**config.mk**
```make
export PLATFORM = asap7
export DESIGN_NAME = fmul_f32_seq
export DESIGN_NICKNAME = d
export VERILOG_FILES = /design/src/rtl/fp32_pkg.sv /design/src/rtl/fp32_pack.sv /design/src/rtl/fmul_f32_seq.sv
export SDC_FILE = /design/constraint.sdc
export NUM_CORES = 1
export LEC_CHECK = 0
export ABC_AREA = 1
export ABC_CLOCK_PERIOD_IN_PS = 500
export BUFFER_PORTS_ARGS = -buffer_cell BUFx2_ASAP7_75t_R
export CORE_ASPECT_RATIO = 1.2
export CORE_MARGIN = 1
export CORE_UTILIZATION = 61
export CORNER = BC
export CTS_CLUSTER_SIZE = 40
export DETAILED_ROUTE_END_ITERATION = 12
export GPL_ROUTABILITY_DRIVEN = 0
export PLACE_DENSITY_LB_ADDON = 0.15
export REMOVE_ABC_BUFFERS = 1
export SLEW_MARGIN = 20
export SYNTH_ARGS = -nofsm -noshare
export SYNTH_HDL_FRONTEND = slang
export SYNTH_HIERARCHICAL = 1
export SYNTH_MINIMUM_KEEP_SIZE = 0
export SYNTH_SLANG_ARGS = --single-unit
```
**constraint.sdc**
```tcl
# times in ps, capacitances in fF
create_clock -name clk -period 500 [get_ports clk]
set_clock_uncertainty 20 [all_clocks]
set_input_delay 75 -clock clk [delete_from_list [all_inputs] [get_ports clk]]
set_output_delay 75 -clock clk [all_outputs]
set_load 3 [all_outputs]
```
**src/rtl/fp32_pkg.sv**
```systemverilog
`default_nettype none
// ============================================================================
//  Module      : fp32_pkg
//  Description : Shared float32 field widths, constants, FSM state encoding
//                and operand classification used by the fp32 datapath blocks
//                (multiplier, reciprocal, adder, divider).
//  Revision    : 1.0 - initial release
// ============================================================================
package fp32_pkg;

    localparam int EXP_W  = 8;
    localparam int FRAC_W = 23;
    localparam int BIAS   = 127;

    localparam logic [31:0] QNAN    = 32'h7FC0_0000;
    localparam logic [31:0] POS_INF = 32'h7F80_0000;

    typedef enum logic [1:0] {
        ST_IDLE = 2'd0,
        ST_MUL  = 2'd1,
        ST_NORM = 2'd2,
        ST_DONE = 2'd3
    } state_e;

    // Zero and subnormal share a class: subnormal inputs are treated as zero.
    typedef enum logic [1:0] {
        CLS_ZERO   = 2'd0,
        CLS_NORMAL = 2'd1,
        CLS_INF    = 2'd2,
        CLS_NAN    = 2'd3
    } fclass_e;

    function automatic fclass_e fp32_classify(input logic [31:0] x);
        fclass_e c;
        if (x[30:23] == '0)
            c = CLS_ZERO;
        else if (x[30:23] == '1)
            c = (x[22:0] != '0) ? CLS_NAN : CLS_INF;
        else
            c = CLS_NORMAL;
        return c;
    endfunction

endpackage
`default_nettype wire

```
**src/rtl/fp32_pack.sv**
```systemverilog
`default_nettype none
// ============================================================================
//  Module      : fp32_pack
//  Description : Combinational normalise / round / pack of a 48-bit mantissa
//                product into float32, with special-operand resolution,
//                overflow to infinity and flush-to-zero underflow.
//                FMUL_F32_ROUND_EN defined -> round-to-nearest-even,
//                otherwise truncate.
//  Revision    : 1.0 - initial release
// ============================================================================
module fp32_pack
    import fp32_pkg::*;
(
    input  logic              sign_i,
    input  logic signed [9:0] exp_i,
    input  logic [47:0]       prod_i,
    input  fclass_e           cls_a_i,
    input  fclass_e           cls_b_i,
    output logic [31:0]       res_o
);

`ifdef FMUL_F32_ROUND_EN
    localparam logic c_RNE = 1'b1;
`else
    localparam logic c_RNE = 1'b0;
`endif

    logic [FRAC_W-1:0] frac;
    logic              guard;
    logic              sticky;
    logic              inc;
    logic [FRAC_W:0]   mant_rnd;
    logic signed [9:0] exp_norm;
    logic signed [9:0] exp_fin;
    logic              any_nan;
    logic              any_inf;
    logic              any_zero;

    // Normalise on bit 47, round, then resolve specials and range limits.
    always_comb begin
        if (prod_i[47]) begin
            frac     = prod_i[46:24];
            guard    = prod_i[23];
            sticky   = |prod_i[22:0];
            exp_norm = exp_i + 10'sd1;
        end else begin
            frac     = prod_i[45:23];
            guard    = prod_i[22];
            sticky   = |prod_i[21:0];
            exp_norm = exp_i;
        end

        // Truncating build leaves c_RNE low so the increment folds away.
        inc      = c_RNE & guard & (sticky | frac[0]);
        mant_rnd = {1'b0, frac} + {{FRAC_W{1'b0}}, inc};
        // A carry out leaves the fraction all-zero: just bump the exponent.
        exp_fin  = exp_norm + {9'd0, mant_rnd[FRAC_W]};

        any_nan  = (cls_a_i == CLS_NAN) || (cls_b_i == CLS_NAN) ||
                   ((cls_a_i == CLS_INF) && (cls_b_i == CLS_ZERO)) ||
                   ((cls_a_i == CLS_ZERO) && (cls_b_i == CLS_INF));
        any_inf  = (cls_a_i == CLS_INF) || (cls_b_i == CLS_INF);
        any_zero = (cls_a_i == CLS_ZERO) || (cls_b_i == CLS_ZERO);

        if (any_nan)
            res_o = QNAN;
        else if (any_inf)
            res_o = {sign_i, POS_INF[30:0]};
        else if (any_zero)
            res_o = {sign_i, 31'h0};
        else if (exp_fin >= 10'sd255)
            res_o = {sign_i, POS_INF[30:0]};
        else if (exp_fin <= 10'sd0)
            res_o = {sign_i, 31'h0};
        else
            res_o = {sign_i, exp_fin[EXP_W-1:0], mant_rnd[FRAC_W-1:0]};
    end

endmodule
`default_nettype wire

```
**src/rtl/fmul_f32_seq.sv**
```systemverilog
`default_nettype none
// ============================================================================
//  Module      : fmul_f32_seq
//  Description : Sequential float32 multiplier, start/rdy handshake,
//                24-step shift-add mantissa multiply then one normalise/pack
//                cycle (25 cycles from accept to rdy).
//                FMUL_F32_ROUND_EN defined -> round-to-nearest-even,
//                otherwise truncate.
//  Revision    : 1.0 - initial release
// ============================================================================
module fmul_f32_seq
    import fp32_pkg::*;
(
    input  logic        clk,
    input  logic        rst,
    input  logic        start,
    input  logic [31:0] a,
    input  logic [31:0] b,
    output logic        rdy,
    output logic [31:0] m
);

    state_e            state_q;
    logic [4:0]        cnt_q;
    logic [47:0]       acc_q;
    logic [47:0]       acc_d;
    logic              sign_q;
    logic [EXP_W-1:0]  ea_q;
    logic [EXP_W-1:0]  eb_q;
    logic [23:0]       ma_q;
    logic [23:0]       mb_q;
    fclass_e           cls_a_q;
    fclass_e           cls_b_q;
    logic              rdy_q;
    logic [31:0]       m_q;
    logic signed [9:0] exp_sum;
    logic [31:0]       pack_res;

    // Next accumulator value for the current shift-add step, and the biased
    // exponent sum consumed by the pack stage.
    always_comb begin
        acc_d   = mb_q[cnt_q] ? (acc_q + ({24'd0, ma_q} << cnt_q)) : acc_q;
        exp_sum = $signed({2'b00, ea_q}) + $signed({2'b00, eb_q}) - 10'sd127;
    end

    fp32_pack u_pack (
        .sign_i  (sign_q),
        .exp_i   (exp_sum),
        .prod_i  (acc_q),
        .cls_a_i (cls_a_q),
        .cls_b_i (cls_b_q),
        .res_o   (pack_res)
    );

    // Control FSM with datapath registers; operands latched only on accept.
    always_ff @(posedge clk or posedge rst) begin
        if (rst) begin
            state_q <= ST_IDLE;
            cnt_q   <= '0;
            acc_q   <= '0;
            sign_q  <= 1'b0;
            ea_q    <= '0;
            eb_q    <= '0;
            ma_q    <= '0;
            mb_q    <= '0;
            cls_a_q <= CLS_ZERO;
            cls_b_q <= CLS_ZERO;
            rdy_q   <= 1'b0;
            m_q     <= '0;
        end else begin
            case (state_q)
                ST_IDLE, ST_DONE: begin
                    if (start) begin
                        sign_q  <= a[31] ^ b[31];
                        ea_q    <= a[30:23];
                        eb_q    <= b[30:23];
                        ma_q    <= {(a[30:23] != '0), a[22:0]};
                        mb_q    <= {(b[30:23] != '0), b[22:0]};
                        cls_a_q <= fp32_classify(a);
                        cls_b_q <= fp32_classify(b);
                        acc_q   <= '0;
                        cnt_q   <= '0;
                        rdy_q   <= 1'b0;
                        state_q <= ST_MUL;
                    end
                end
                ST_MUL: begin
                    acc_q <= acc_d;
                    if (cnt_q == 5'd23) begin
                        cnt_q   <= '0;
                        state_q <= ST_NORM;
                    end else begin
                        cnt_q <= cnt_q + 5'd1;
                    end
                end
                ST_NORM: begin
                    m_q     <= pack_res;
                    rdy_q   <= 1'b1;
                    state_q <= ST_DONE;
                end
                default: state_q <= ST_IDLE;
            endcase
        end
    end

    assign rdy = rdy_q;
    assign m   = m_q;

endmodule
`default_nettype wire

```
# After elaboration in Yosys (flattened, before gate mapping)
# Cells that the tools add are included.
# word_totals
reg_bits,157
in_bits,67
out_inout_bits,33
elab_cells,85
# classes
add_sub_neg,5
order_cmp,3
n_eq_ne,13
shift,1
muxes,26
bitwise,1
reduce_logical,24
# ops
op,n
31-bit 2-to-1 mux,4
48-bit 2-to-1 mux,2
48-bit one-hot mux with 2 select lines,1
48-bit adder,1
24-bit by 5-bit << shifter with 48-bit output,1
23-bit nonzero test,2
32-bit 2-to-1 mux,1
23-bit 2-to-1 mux,1
"8-bit == test, second input constant",2
8-bit logical NOT,2
8-bit nonzero test,2
"2-bit == test, second input constant",6
2-bit 2-to-1 mux,6
"10-bit by 2-bit adder with 10-bit output, second input constant",1
"10-bit by 9-bit greater-or-equal comparator with 1-bit output, second input constant",1
"10-bit by 1-bit <= comparator with 1-bit output, second input constant",1
10-bit 2-to-1 mux,1
5-bit 2-to-1 mux,2
5-bit one-hot mux with 2 select lines,1
"9-bit by 7-bit subtractor with 10-bit output, second input constant",1
8-bit by 8-bit adder with 9-bit output,1
2-bit AND reduction,4
2-bit logical NOT,3
"5-bit by 6-bit < comparator with 1-bit output, second input constant",1
other kinds (14),25

# Longest topological paths before layout
# Gate-level depths: netlist of the first run.
# logic_depth
word_depth,10
ltp_mapped,24
ltp_nobuf,22

# Cells and area by module
# The synthesis of the first run kept the hierarchy.
# modules_own_cells
mod,n_inst,cells_per_inst,area_each_um2,seq_area_each_um2
fmul_f32_seq,1,2344,271.611,59.516
fp32_pack,1,195,18.662,0.000

# Worst setup path before layout of the first run
# OpenSTA, ideal clock, no wires.
# synth_timing
path_kind,register to register
start,reg ea_q[0]
end,reg m_q[10] (netlist: m[10])
setup_ps,14.8
t_arrival_ps,420.4
required_ps,465.2
path_slack_ps,44.9
stages_incl_launch_ff,23
path_buffers,2
period_less_slack_ps,455.1
path_cell_list,DFFASRHQNx1 NAND2x1 FAx1 INVx1 AND2x2 FAx1 INVx1 FAx1 INVx1 FAx1 INVx1 FAx1 FAx1 INVx1 NOR2x1 NAND3x1 NAND2x1 AOI21x1 BUFx6f BUFx6f NAND2x1 NOR2x1 AO21x1
# synth_via
elab_chain_len,10
elab_cells_between_ends,11
classes_between,add/sub (3); order compare (2); mux (6)
# synth_lines
item,line,rtl
from (decl),fmul_f32_seq.sv:28,logic [EXP_W-1:0] ea_q;
from (signal assigned),fmul_f32_seq.sv:75,ea_q <= a[30:23];
8-bit by 8-bit adder with 9-bit output (*),fmul_f32_seq.sv:43,"exp_sum = $signed({2'b00, ea_q}) + $signed({2'b00, eb_q}) - 10'sd127;"
9-bit by 7-bit subtractor with 10-bit output (*),fmul_f32_seq.sv:43,
net exp_sum[7],fmul_f32_seq.sv:36,logic signed [9:0] exp_sum;
10-bit by 2-bit adder with 10-bit output,fp32_pack.sv:45,exp_norm = exp_i + 10'sd1;
10-bit 2-to-1 mux (*),fp32_pack.sv:41,if (prod_i[47]) begin
10-bit by 1-bit <= comparator with 1-bit output,fp32_pack.sv:73,else if (exp_fin <= 10'sd0)
31-bit 2-to-1 mux,fp32_pack.sv:73,
31-bit 2-to-1 mux (*),fp32_pack.sv:71,else if (exp_fin >= 10'sd255)
31-bit 2-to-1 mux (*),fp32_pack.sv:69,else if (any_zero)
31-bit 2-to-1 mux (*),fp32_pack.sv:67,else if (any_inf)
32-bit 2-to-1 mux (*),fp32_pack.sv:65,if (any_nan)
net pack_res[10],fmul_f32_seq.sv:37,logic [31:0] pack_res;
to (signal assigned),fmul_f32_seq.sv:97,m_q <= pack_res;
to (decl),fmul_f32_seq.sv:35,logic [31:0] m_q;
# Mark *: on every way through the listed nets, which the timed path passes. The rest lies on a longest branch.
# A chain may end at the register's enable or synchronous reset.

# Worst setup path in the final report of the first run
# layout_timing
start,reg cnt_q[1]
end,reg acc_q[34]
# layout_via
elab_chain_len,4
elab_cells_between_ends,8
classes_between,add/sub (1); eq/ne (1); shift (1); mux (4); reduce/logical (1)
# layout_lines
item,line,rtl
from (decl),fmul_f32_seq.sv:24,logic [4:0] cnt_q;
from (signal assigned),fmul_f32_seq.sv:93,cnt_q <= cnt_q + 5'd1;
24-bit by 5-bit << shifter with 48-bit output or 1-bit binary-select mux with 5-bit select (tied branches),fmul_f32_seq.sv:42,"acc_d = mb_q[cnt_q] ? (acc_q + ({24'd0, ma_q} << cnt_q)) : acc_q;"
48-bit adder or 1-bit 2-to-1 mux (tied branches),fmul_f32_seq.sv:42,
48-bit 2-to-1 mux or 2-bit inequality test (tied branches),-,
48-bit one-hot mux with 2 select lines or 3-bit AND reduction (tied branches),-,
to (signal assigned),fmul_f32_seq.sv:60,acc_q <= '0;
to (signal assigned),fmul_f32_seq.sv:81,acc_q <= '0;
to (signal assigned),fmul_f32_seq.sv:88,acc_q <= acc_d;
to (decl),fmul_f32_seq.sv:25,logic [47:0] acc_q;
# Several ways; a longest one is shown, not always the timed one. The select of a mux whose other input is x is not followed.

==> qor.csv, run 1 <==
metric,value,unit
die-area,567.5,um^2
cp-start-kind,flop,
synth_cells,2539,
fin_area,308.8,um^2
diodes,0,
placed_area,301.2,um^2
cts_buffer_depth,2,
grt_pass1_vias,20758,
tightest_slew,244.1,ps
antenna_left,0,
coreArea,472.2,um^2
syn_area,290.3,um^2
synth_ff_type,DFFASRHQNx1,
wl,7.111,mm
fin_nets,2799,
startpoint,cnt_q[1],
grt_max_degree,66,
crit_arrival,506,ps
m3WireLength,3.806,mm
grt_setup_unrepaired,no,
tritoncts,done,
cp_max_fo,40,
period_needed,480.2,ps
cp.required,526,ps
seq_area_frac_synth,0.2050,
first_pass_iters,4,
cts.sinks,157,
max_freq,2.082,GHz
overflow,0,
wl_per_cell,2.439,um
remaining_drc_errors,0,
outcome,"complete, no violations",
cts_buffers,17,
rrSetupSlack,20,ps
max-vdd-ir-drop,0.006105,V
finalHoldViolations,0,
placed_cells,2882,
initial_utilization,0.6148,
num_vias,23007,
setup_ws,19.80,ps
totalPowerFinal,6.258,mW
wl_m2,2.361,mm
cap_violations,0,
grt_pass1_wl,10.99,mm
die_w,21.91,um
clk_latency,64,ps
timing.rr.start,cnt_q[1],
io_pins,100,
viasPerCell,7.893,
first_iter_violations,461,
cts_root_buf,BUFx8,
path_clk_slew,15,ps
hp-class,in2reg,
h-tree-depth,4,
finalSetupTns,0,ps
critPathKind,reg2reg,
pre_cts_ws,16.46,ps
dp_hpwl,5.867,mm
reg2regPathDepth,16,
r2r-end,acc_q[34],
portBuffers,99,
drive_gt1_frac,0.1442,
die_y,25.90,um
rows,88,
final_max_slew_viol_count,0,
async_reset_ff_frac,1.000,
grt_usage,0.1523,
fin_crit_sh,0.9604,
area_growth,6.384,%
finalNonFillerCells,2915,
power_density,20270,nW/um^2
synth_warnings,33,
end_kind,flop,
synth-seq-cells,157,
wl_m4,673,um
power_leakage,170.1,nW
cts_hold_buffers,0,
ys_types,43,
min-delay-start,b[0],
endpoint,acc_q[34],
avgSynthCellArea,0.1143,um^2
max_slew_margin,0.2371,
final-setup-viol-count,0,
metal layers:
metal	vias up	GRT usage	part of all wire
M7	-	0.001771	0.0013
M6	2	0.0002210	0.00014
M1	8619	-	-
M3	1462	0.3311	0.54
M5	4	0.04409	0.036
M2	12732	0.3321	0.33
M4	188	0.02925	0.095
synth_stat cells, types with 22 or more instances:
| cell type | n | area (um^2) |
|---|---|---|
| OAI21x1 | 415 | 48.41 |
| AOI21x1 | 380 | 44.32 |
| INVx1 | 324 | 14.17 |
| NAND2x1 | 288 | 25.19 |
| NOR2x1 | 278 | 24.32 |
| AO21x1 | 167 | 14.61 |
| DFFASRHQNx1 | 157 | 59.52 |
| AND2x2 | 75 | 6.561 |
| AND3x1 | 73 | 6.386 |
| BUFx2 | 64 | 4.666 |
| XOR2x2 | 39 | 6.255 |
| OA21x2 | 30 | 3.062 |
| NOR2x2 | 27 | 3.937 |
| BUFx3 | 23 | 2.012 |
| NAND3x1 | 22 | 3.528 |
layout make-up:
| type | count | area [um^2] |
|---|---|---|
| sequential | 157 | 59.52 |
| tap | 176 | 5.132 |
| tie | 157 | 6.867 |
| clock inverter | 12 | 1.895 |
| multi-input combinational | 1913 | 202.6 |
| timing repair buffer | 145 | 12.17 |
| fill | 2742 | 163.4 |
| inverter | 335 | 14.96 |
| clock buffer | 20 | 5.628 |
cell usage in the layout (no fill, tap or decap), types with 10 or more instances in the layout:
cell         Yosys  final
BUFx2           64    101
BUFx16f          0     16
BUFx6f          16     16
AOI21x1        380    380
OR4x1           15     15
NOR3x1          11     11
NAND3x1         22     22
BUFx3           23     30
XOR2x2          39     39
AND3x1          73     73
OA21x2          30     30
OR2x2           10     10
NOR2x2          27     28
AO21x1         167    167
NOR2x1         278    277
AO32x1          16     16
OAI22x1         12     12
AND2x2          75     75
NAND2x1        288    288
INVx1          324    322
TIEHIx1          1    157
DFFASRHQNx1    157    157
AO22x1          13     13
NAND2x2         15     15
OAI21x1        415    415
how the worst min path moves through the flow:
stage          cells after the start        end
4_1_cts                            2    mb_q[0]
3_3_place_gp                       1  acc_q[30]
5_1_grt                            2    mb_q[0]
2_1_floorplan                      1  acc_q[29]
3_5_place_dp                       1  acc_q[30]
6_report                           2    mb_q[0]
cell families (layout without fill, tap and decap cells):
| family | after synthesis | after routing | synth area share |
|---|---|---|---|
| other | 1 | 157 | 0.0001507 |
| AO/OA/AOI/OAI | 1036 | 1036 | 0.4002 |
| adder cells (fa/ha/maj) | 7 | 7 | 0.004671 |
| flip-flops | 157 | 157 | 0.2050 |
| XOR/XNOR | 44 | 44 | 0.02436 |
| AND/OR/NAND/NOR | 826 | 826 | 0.2687 |
| buffers and inverters | 468 | 512 | 0.09694 |
through the flow:
stage | utilization | hold slack, ps
floorplan | - | 21.35
global placement | 0.6379 | 23.16
detailed placement | 0.6379 | 23.33
CTS | 0.6538 | 0.8775
global route | 0.6540 | 2.250
finish | 0.6540 | 4.059
repair_timing:
action,CTS,global route
hold endpoints to repair,0,0
gates resized for setup,0,0
setup endpoints to repair,0,29
setup buffers,0,1
critical path: stages (launching register included):
cell         delay, ps
DFFASRHQNx1         55
BUFx6f              28
NOR2x2              38
NAND2x1             34
AOI21x1             27
NAND2x2             24
AOI21x1             24
XOR2x2              37
NOR2x1              12
NAND2x1             21
INVx2                8
NAND2x1             15
NOR3x1              19
NOR2x1              18
OAI21x1             14
AND2x2              19
OAI21x1              9
registers in the layout (all words and copies together) (netlist names):
| signal | cells |
|---|---|
| cnt_q | 5 |
| eb_q | 8 |
| cls_b_q | 2 |
| acc_q | 48 |
| m | 32 |
| ma_q | 24 |
| state_q | 2 |
| rdy | 1 |
| sign_q | 1 |
| cls_a_q | 2 |
| mb_q | 24 |
| ea_q | 8 |
where the power goes:
group | leakage [nW] | switching, mW | internal, mW
clock network | 6.62 | 0.243 | 0.340
registers | 17.1 | 0.199 | 0.644
logic | 146 | 3.21 | 1.63
total | 170 | 3.65 | 2.61
Note: power is estimated with default switching activity, not from simulation.
==> inputs of run 2 (changes only) <==
Settings changed: REMOVE_ABC_BUFFERS 1 to unset.
==> qor.csv, run 2 (same netlist as run 1, synthesis figures left out) <==
metric,value,unit
outcome,"finished, violations left",
violations,negative setup slack,
maxUsedRoutingLayer,M7,
setup_ws,-15.38,ps
placed_area,301.2,um^2
wl_per_cell,2.445,um
cts.sinks,157,
critical-path-top-delay-family,simple AND/OR/NAND/NOR gates,
final_cell_mix,"OAI21x1, AOI21x1, INVx1",
wl,7.112,mm
wl_m2,2.392,mm
area.sequential,59.52,um^2
num_vias,22859,
remaining_drc_errors,0,
overflow,0,
grt_setup_unrepaired,no,
power_density,20300,nW/um^2
die_w,21.91,um
p_comb_frac,0.767,
cp-start-kind,flop,
diodes,0,
min-delay-start,a[27],
grt_pass1_wl,10.99,mm
end_kind,flop,
wl_m4,703,um
initial_utilization,0.6148,
multiInputGateArea,202.6,um^2
fin_crit_sh,1.031,
period_needed,515.4,ps
totalPowerFinal,6.295,mW
die_y,25.90,um
largest_reg_flops,48,
max_freq,1.940,GHz
tritoncts,done,
coreArea,472.2,um^2
worst-path-buf-inv,4,
startpoint,cnt_q[0],
grt_pass1_vias,20800,
cp.required,526,ps
crit_arrival,542,ps
fin_nets,2793,
max_stage_delay,57,ps
tightest_slew,218.9,ps
final_max_slew_viol_count,0,
critPathKind,reg2reg,
nFillCells,2671,
viasPerCell,7.858,
intPower,2.640,mW
area_growth,6.826,%
final-setup-viol-count,22,
cts_buffer_depth,2,
first_pass_iters,4,
clk_latency,64,ps
cap_violations,0,
max_slew_margin,0.3161,
switching_power,3.655,mW
layout_commonest_cell,OAI21x1,
cts_buffers,17,
cp_max_fo,67,
die-area,567.5,um^2
antenna_left,0,
timing.rr.start,cnt_q[0],
seqPwrFrac,0.135,
fin_area,310.1,um^2
drive_gt1_frac,0.1423,
regMostFlops,acc_q,
io_pins,100,
finalHoldViolations,0,
first_iter_violations,424,
rows,88,
swShare,0.5806,
path_clk_slew,14,ps
cts_root_buf,BUFx8,
cts_hold_buffers,0,
clkPwrFrac,0.098,
portBuffers,99,
m3WireLength,3.786,mm
cp_cell_sequence,BUFx24 > BUFx4f > NAND2x1 > INVx1 > OAI21x1 > AOI21x1 > OAI21x1 > AOI21x1 > OAI21x1 > NAND2x1 > NOR2x1 > NAND2x1 > NOR2x1 > INVx1 > NOR3x1 > NOR2x2 > OAI21x1 > OAI21x1 > OAI21x1,
max-vdd-ir-drop,0.005515,V
power_leakage,171.0,nW
cpMostUsedCell,OAI21x1,
dp_hpwl,5.801,mm
grt_max_degree,68,
h-tree-depth,4,
hp-class,in2reg,
grt_usage,0.1521,
slowest_stage,DFFASRHQNx1,
==> run 2: changes by cell type in the layout (fill, tap and decap cells not counted), moves of 3 or more <==
cell / before / now
CKINVDCx5p33: 1 / 4
BUFx3: 30 / 24
INVx5: 8 / 5
BUFx6f: 16 / 13
==> run 2: path summary, 6_finish.rpt <==
kind / end / slack [ps] / depth (start not counted)
max: acc_q[41] / -15 / 19
min: ea_q[4] / 5 / 2
min in group asynchronous: m[29] / 20 / 2
max reg2reg: acc_q[41] / -15 / 19
min reg2reg: acc_q[30] / 25 / 1
max in group asynchronous: acc_q[5] / 336 / 3
==> run 2: routing by layer <==
metal / vias up / GRT usage
M1: 8610 / -
M2: 12683 / 0.3415
M3: 1415 / 0.3285
M4: 139 / 0.02679
M5: 6 / 0.03568
M6: 6 / 0.0005524
M7: - / 0.005214
==> run 2: repair_timing <==
item	CTS	global route
setup buffers	0	1
gates resized for setup	0	1
endpoints found under the setup margin	0	33
==> run 2: layout make-up <==
| type | count | area share |
|---|---|---|
| repair buffers | 139 | 0.03936 |
| inverters | 335 | 0.04824 |
| clock inverters | 12 | 0.009122 |
| flip-flops and latches | 157 | 0.1919 |
| well taps | 176 | 0.01655 |
| multi-input cells | 1913 | 0.6535 |
| clock buffers | 20 | 0.01918 |
| tie cells | 157 | 0.02215 |
==> run 2: power groups by stage <==
stage	registers, mW	clock network (mW)	logic [mW]
2_1_floorplan	0.804	0	4.39
3_3_place_gp	0.851	0	4.69
3_5_place_dp	0.853	0	4.75
4_1_cts	0.846	0.621	4.75
5_1_grt	0.859	0.637	5.00
6_report	0.848	0.616	4.83
==> run 2: stage by stage <==
stage	utilization	worst slack (ps)	hold WS, ps	TNS (ps)	cells
2_1_floorplan	-	44.88	21.35	0	2695
3_3_place_gp	0.6379	25.56	23.70	0	2876
3_5_place_dp	0.6379	19.44	23.91	0	2876
4_1_cts	0.6565	10.95	1.006	0	2908
5_1_grt	0.6567	3.467	3.515	0	2909
6_report	0.6567	-15.38	4.775	-215.4	2909
==> inputs of run 3 (changes only) <==
Settings changed: CORE_ASPECT_RATIO 1.2 to 0.9, SLEW_MARGIN 20 to 10.
==> qor.csv, run 3 (same netlist as run 1, synthesis figures left out) <==
metric,value,unit
die-area,567.2,um^2
area_growth,6.324,%
tritoncts,done,
antenna_left,0,
final_max_slew_viol_count,0,
totalPowerFinal,6.272,mW
worst-path-buf-inv,8,
cts_root_buf,BUFx8,
wl,7.214,mm
cp.required,525,ps
layout_commonest_cell,OAI21x1,
r2r-end,m[22],
end_kind,flop,
crit_arrival,494,ps
timing.rr.start,ea_q[0],
power_leakage,170.9,nW
slowest_stage,DFFASRHQNx1,
fin_nets,2800,
remaining_drc_errors,0,
max-vdd-ir-drop,0.008075,V
max_stage_delay,50,ps
coreArea,470.9,um^2
outcome,"complete, no violations",
wl_m2,2.485,mm
die_y,22.70,um
overflow,0,
die_w,24.99,um
portBuffers,99,
io_pins,100,
grt_pass1_wl,11.18,mm
cts_buffers,17,
period_needed,469.0,ps
diodes,0,
rrSetupSlack,31,ps
m3WireLength,3.555,mm
h-tree-depth,4,
grt_pass1_vias,20732,
finalHoldViolations,0,
final-setup-viol-count,0,
wl_m4,1.039,mm
critical-path-top-delay-family,adder cells,
regMostFlops,acc_q,
grt_max_degree,70,
clk_latency,66,ps
final_cell_mix,"OAI21x1, AOI21x1, INVx1",
finish.utilization,0.6554,
cts_resized,0,
initial_utilization,0.6164,
hp-class,in2async,
tightest_slew,189.3,ps
cp_max_fo,23,
cts_buffer_depth,2,
first_pass_iters,4,
viasPerCell,8.013,
cp-start-kind,flop,
nFillCells,2627,
rows,76,
fin_crit_sh,0.9380,
critPathKind,reg2reg,
wl_per_cell,2.494,um
max_slew_margin,0.4084,
dp_hpwl,5.906,mm
first_iter_violations,529,
cp_cell_sequence,NAND2x1 > FAx1 > INVx1 > AND2x2 > FAx1 > INVx1 > FAx1 > INVx1 > FAx1 > INVx1 > FAx1 > FAx1 > BUFx3 > INVx1 > NOR2x1 > NAND3x1 > NAND2x1 > INVx1 > AO21x1 > BUFx6f > OAI21x1 > AO21x1,
power_density,20320,nW/um^2
grt_setup_unrepaired,no,
largest_reg_flops,48,
cts.sinks,157,
path_clk_slew,11,ps
cap_violations,0,
num_vias,23174,
grt_usage,0.1571,
finalSetupTns,0,ps
max_freq,2.132,GHz
drive_gt1_frac,0.1445,
reg2regPathDepth,22,
run 3: cell types whose count changed in the layout (fill, tap and decap cells not counted), sizes merged:
cell	delta
BUF	+8
CKINVDC	-4
INV	+3
run 3: power by group:
group          switching, mW  leakage, nW  internal (mW)  total (mW)
Sequential             0.201         17.1          0.645       0.846
Clock                  0.242         6.92          0.360       0.602
Combinational           3.21          147           1.61        4.82
run 3: cell type report:
class	instances	area, um^2	area share
repair buffers	146	12.42	0.04025
inverters	335	14.96	0.04847
clock inverters	11	1.837	0.005952
tie cells	157	6.867	0.02225
flip-flops and latches	157	59.52	0.1928
well taps	152	4.432	0.01436
multi-input cells	1913	202.6	0.6566
clock buffers	21	5.963	0.01932
run 3: what timing repair did:
item	in CTS	in global routing
setup endpoints to repair	0	25
endpoints found under the hold margin	1	0
setup buffers	0	1
hold buffers	1	0
run 3: layer usage:
layer,track usage,share of wire,vias up
M1,-,-,8621
M2,0.3734,0.34,12718
M3,0.3170,0.49,1704
M4,0.05139,0.14,131
M5,0.02532,0.019,0
M6,0,0,0
M7,0,0,-
run 3: metrics by stage:
step           cell area [um^2]  hold WS, ps  std cells  setup WS [ps]
2_1_floorplan             297.1        21.35       2695          44.88
3_3_place_gp              300.7        23.15       2858          25.81
3_5_place_dp              300.7        23.80       2858          21.50
4_1_cts                   308.5        1.157       2891          12.38
5_1_grt                   308.6        3.844       2892          12.66
6_report                  308.6        2.416       2892          30.99
run 3: how the worst max path moves through the flow:
stage            end  cells past startpoint     from
2_1_floorplan  m[10]                     22  ea_q[0]
3_3_place_gp   m[19]                     21  ea_q[0]
3_5_place_dp   m[21]                     21  ea_q[0]
4_1_cts        m[21]                     21  ea_q[0]
5_1_grt        m[22]                     22  ea_q[0]
6_report       m[22]                     22  ea_q[0]
run 3: worst register-to-register path: stages (launching register included):
cell         delay (ps)
DFFASRHQNx1          50
NAND2x1              12
FAx1                 19
INVx1                13
AND2x2               18
FAx1                 14
INVx1                12
FAx1                 17
INVx1                12
FAx1                 17
INVx1                14
FAx1                 26
FAx1                 40
BUFx3                19
INVx1                11
NOR2x1               15
NAND3x1              10
NAND2x1              20
INVx1                14
AO21x1               20
BUFx6f               22
OAI21x1              24
AO21x1               14
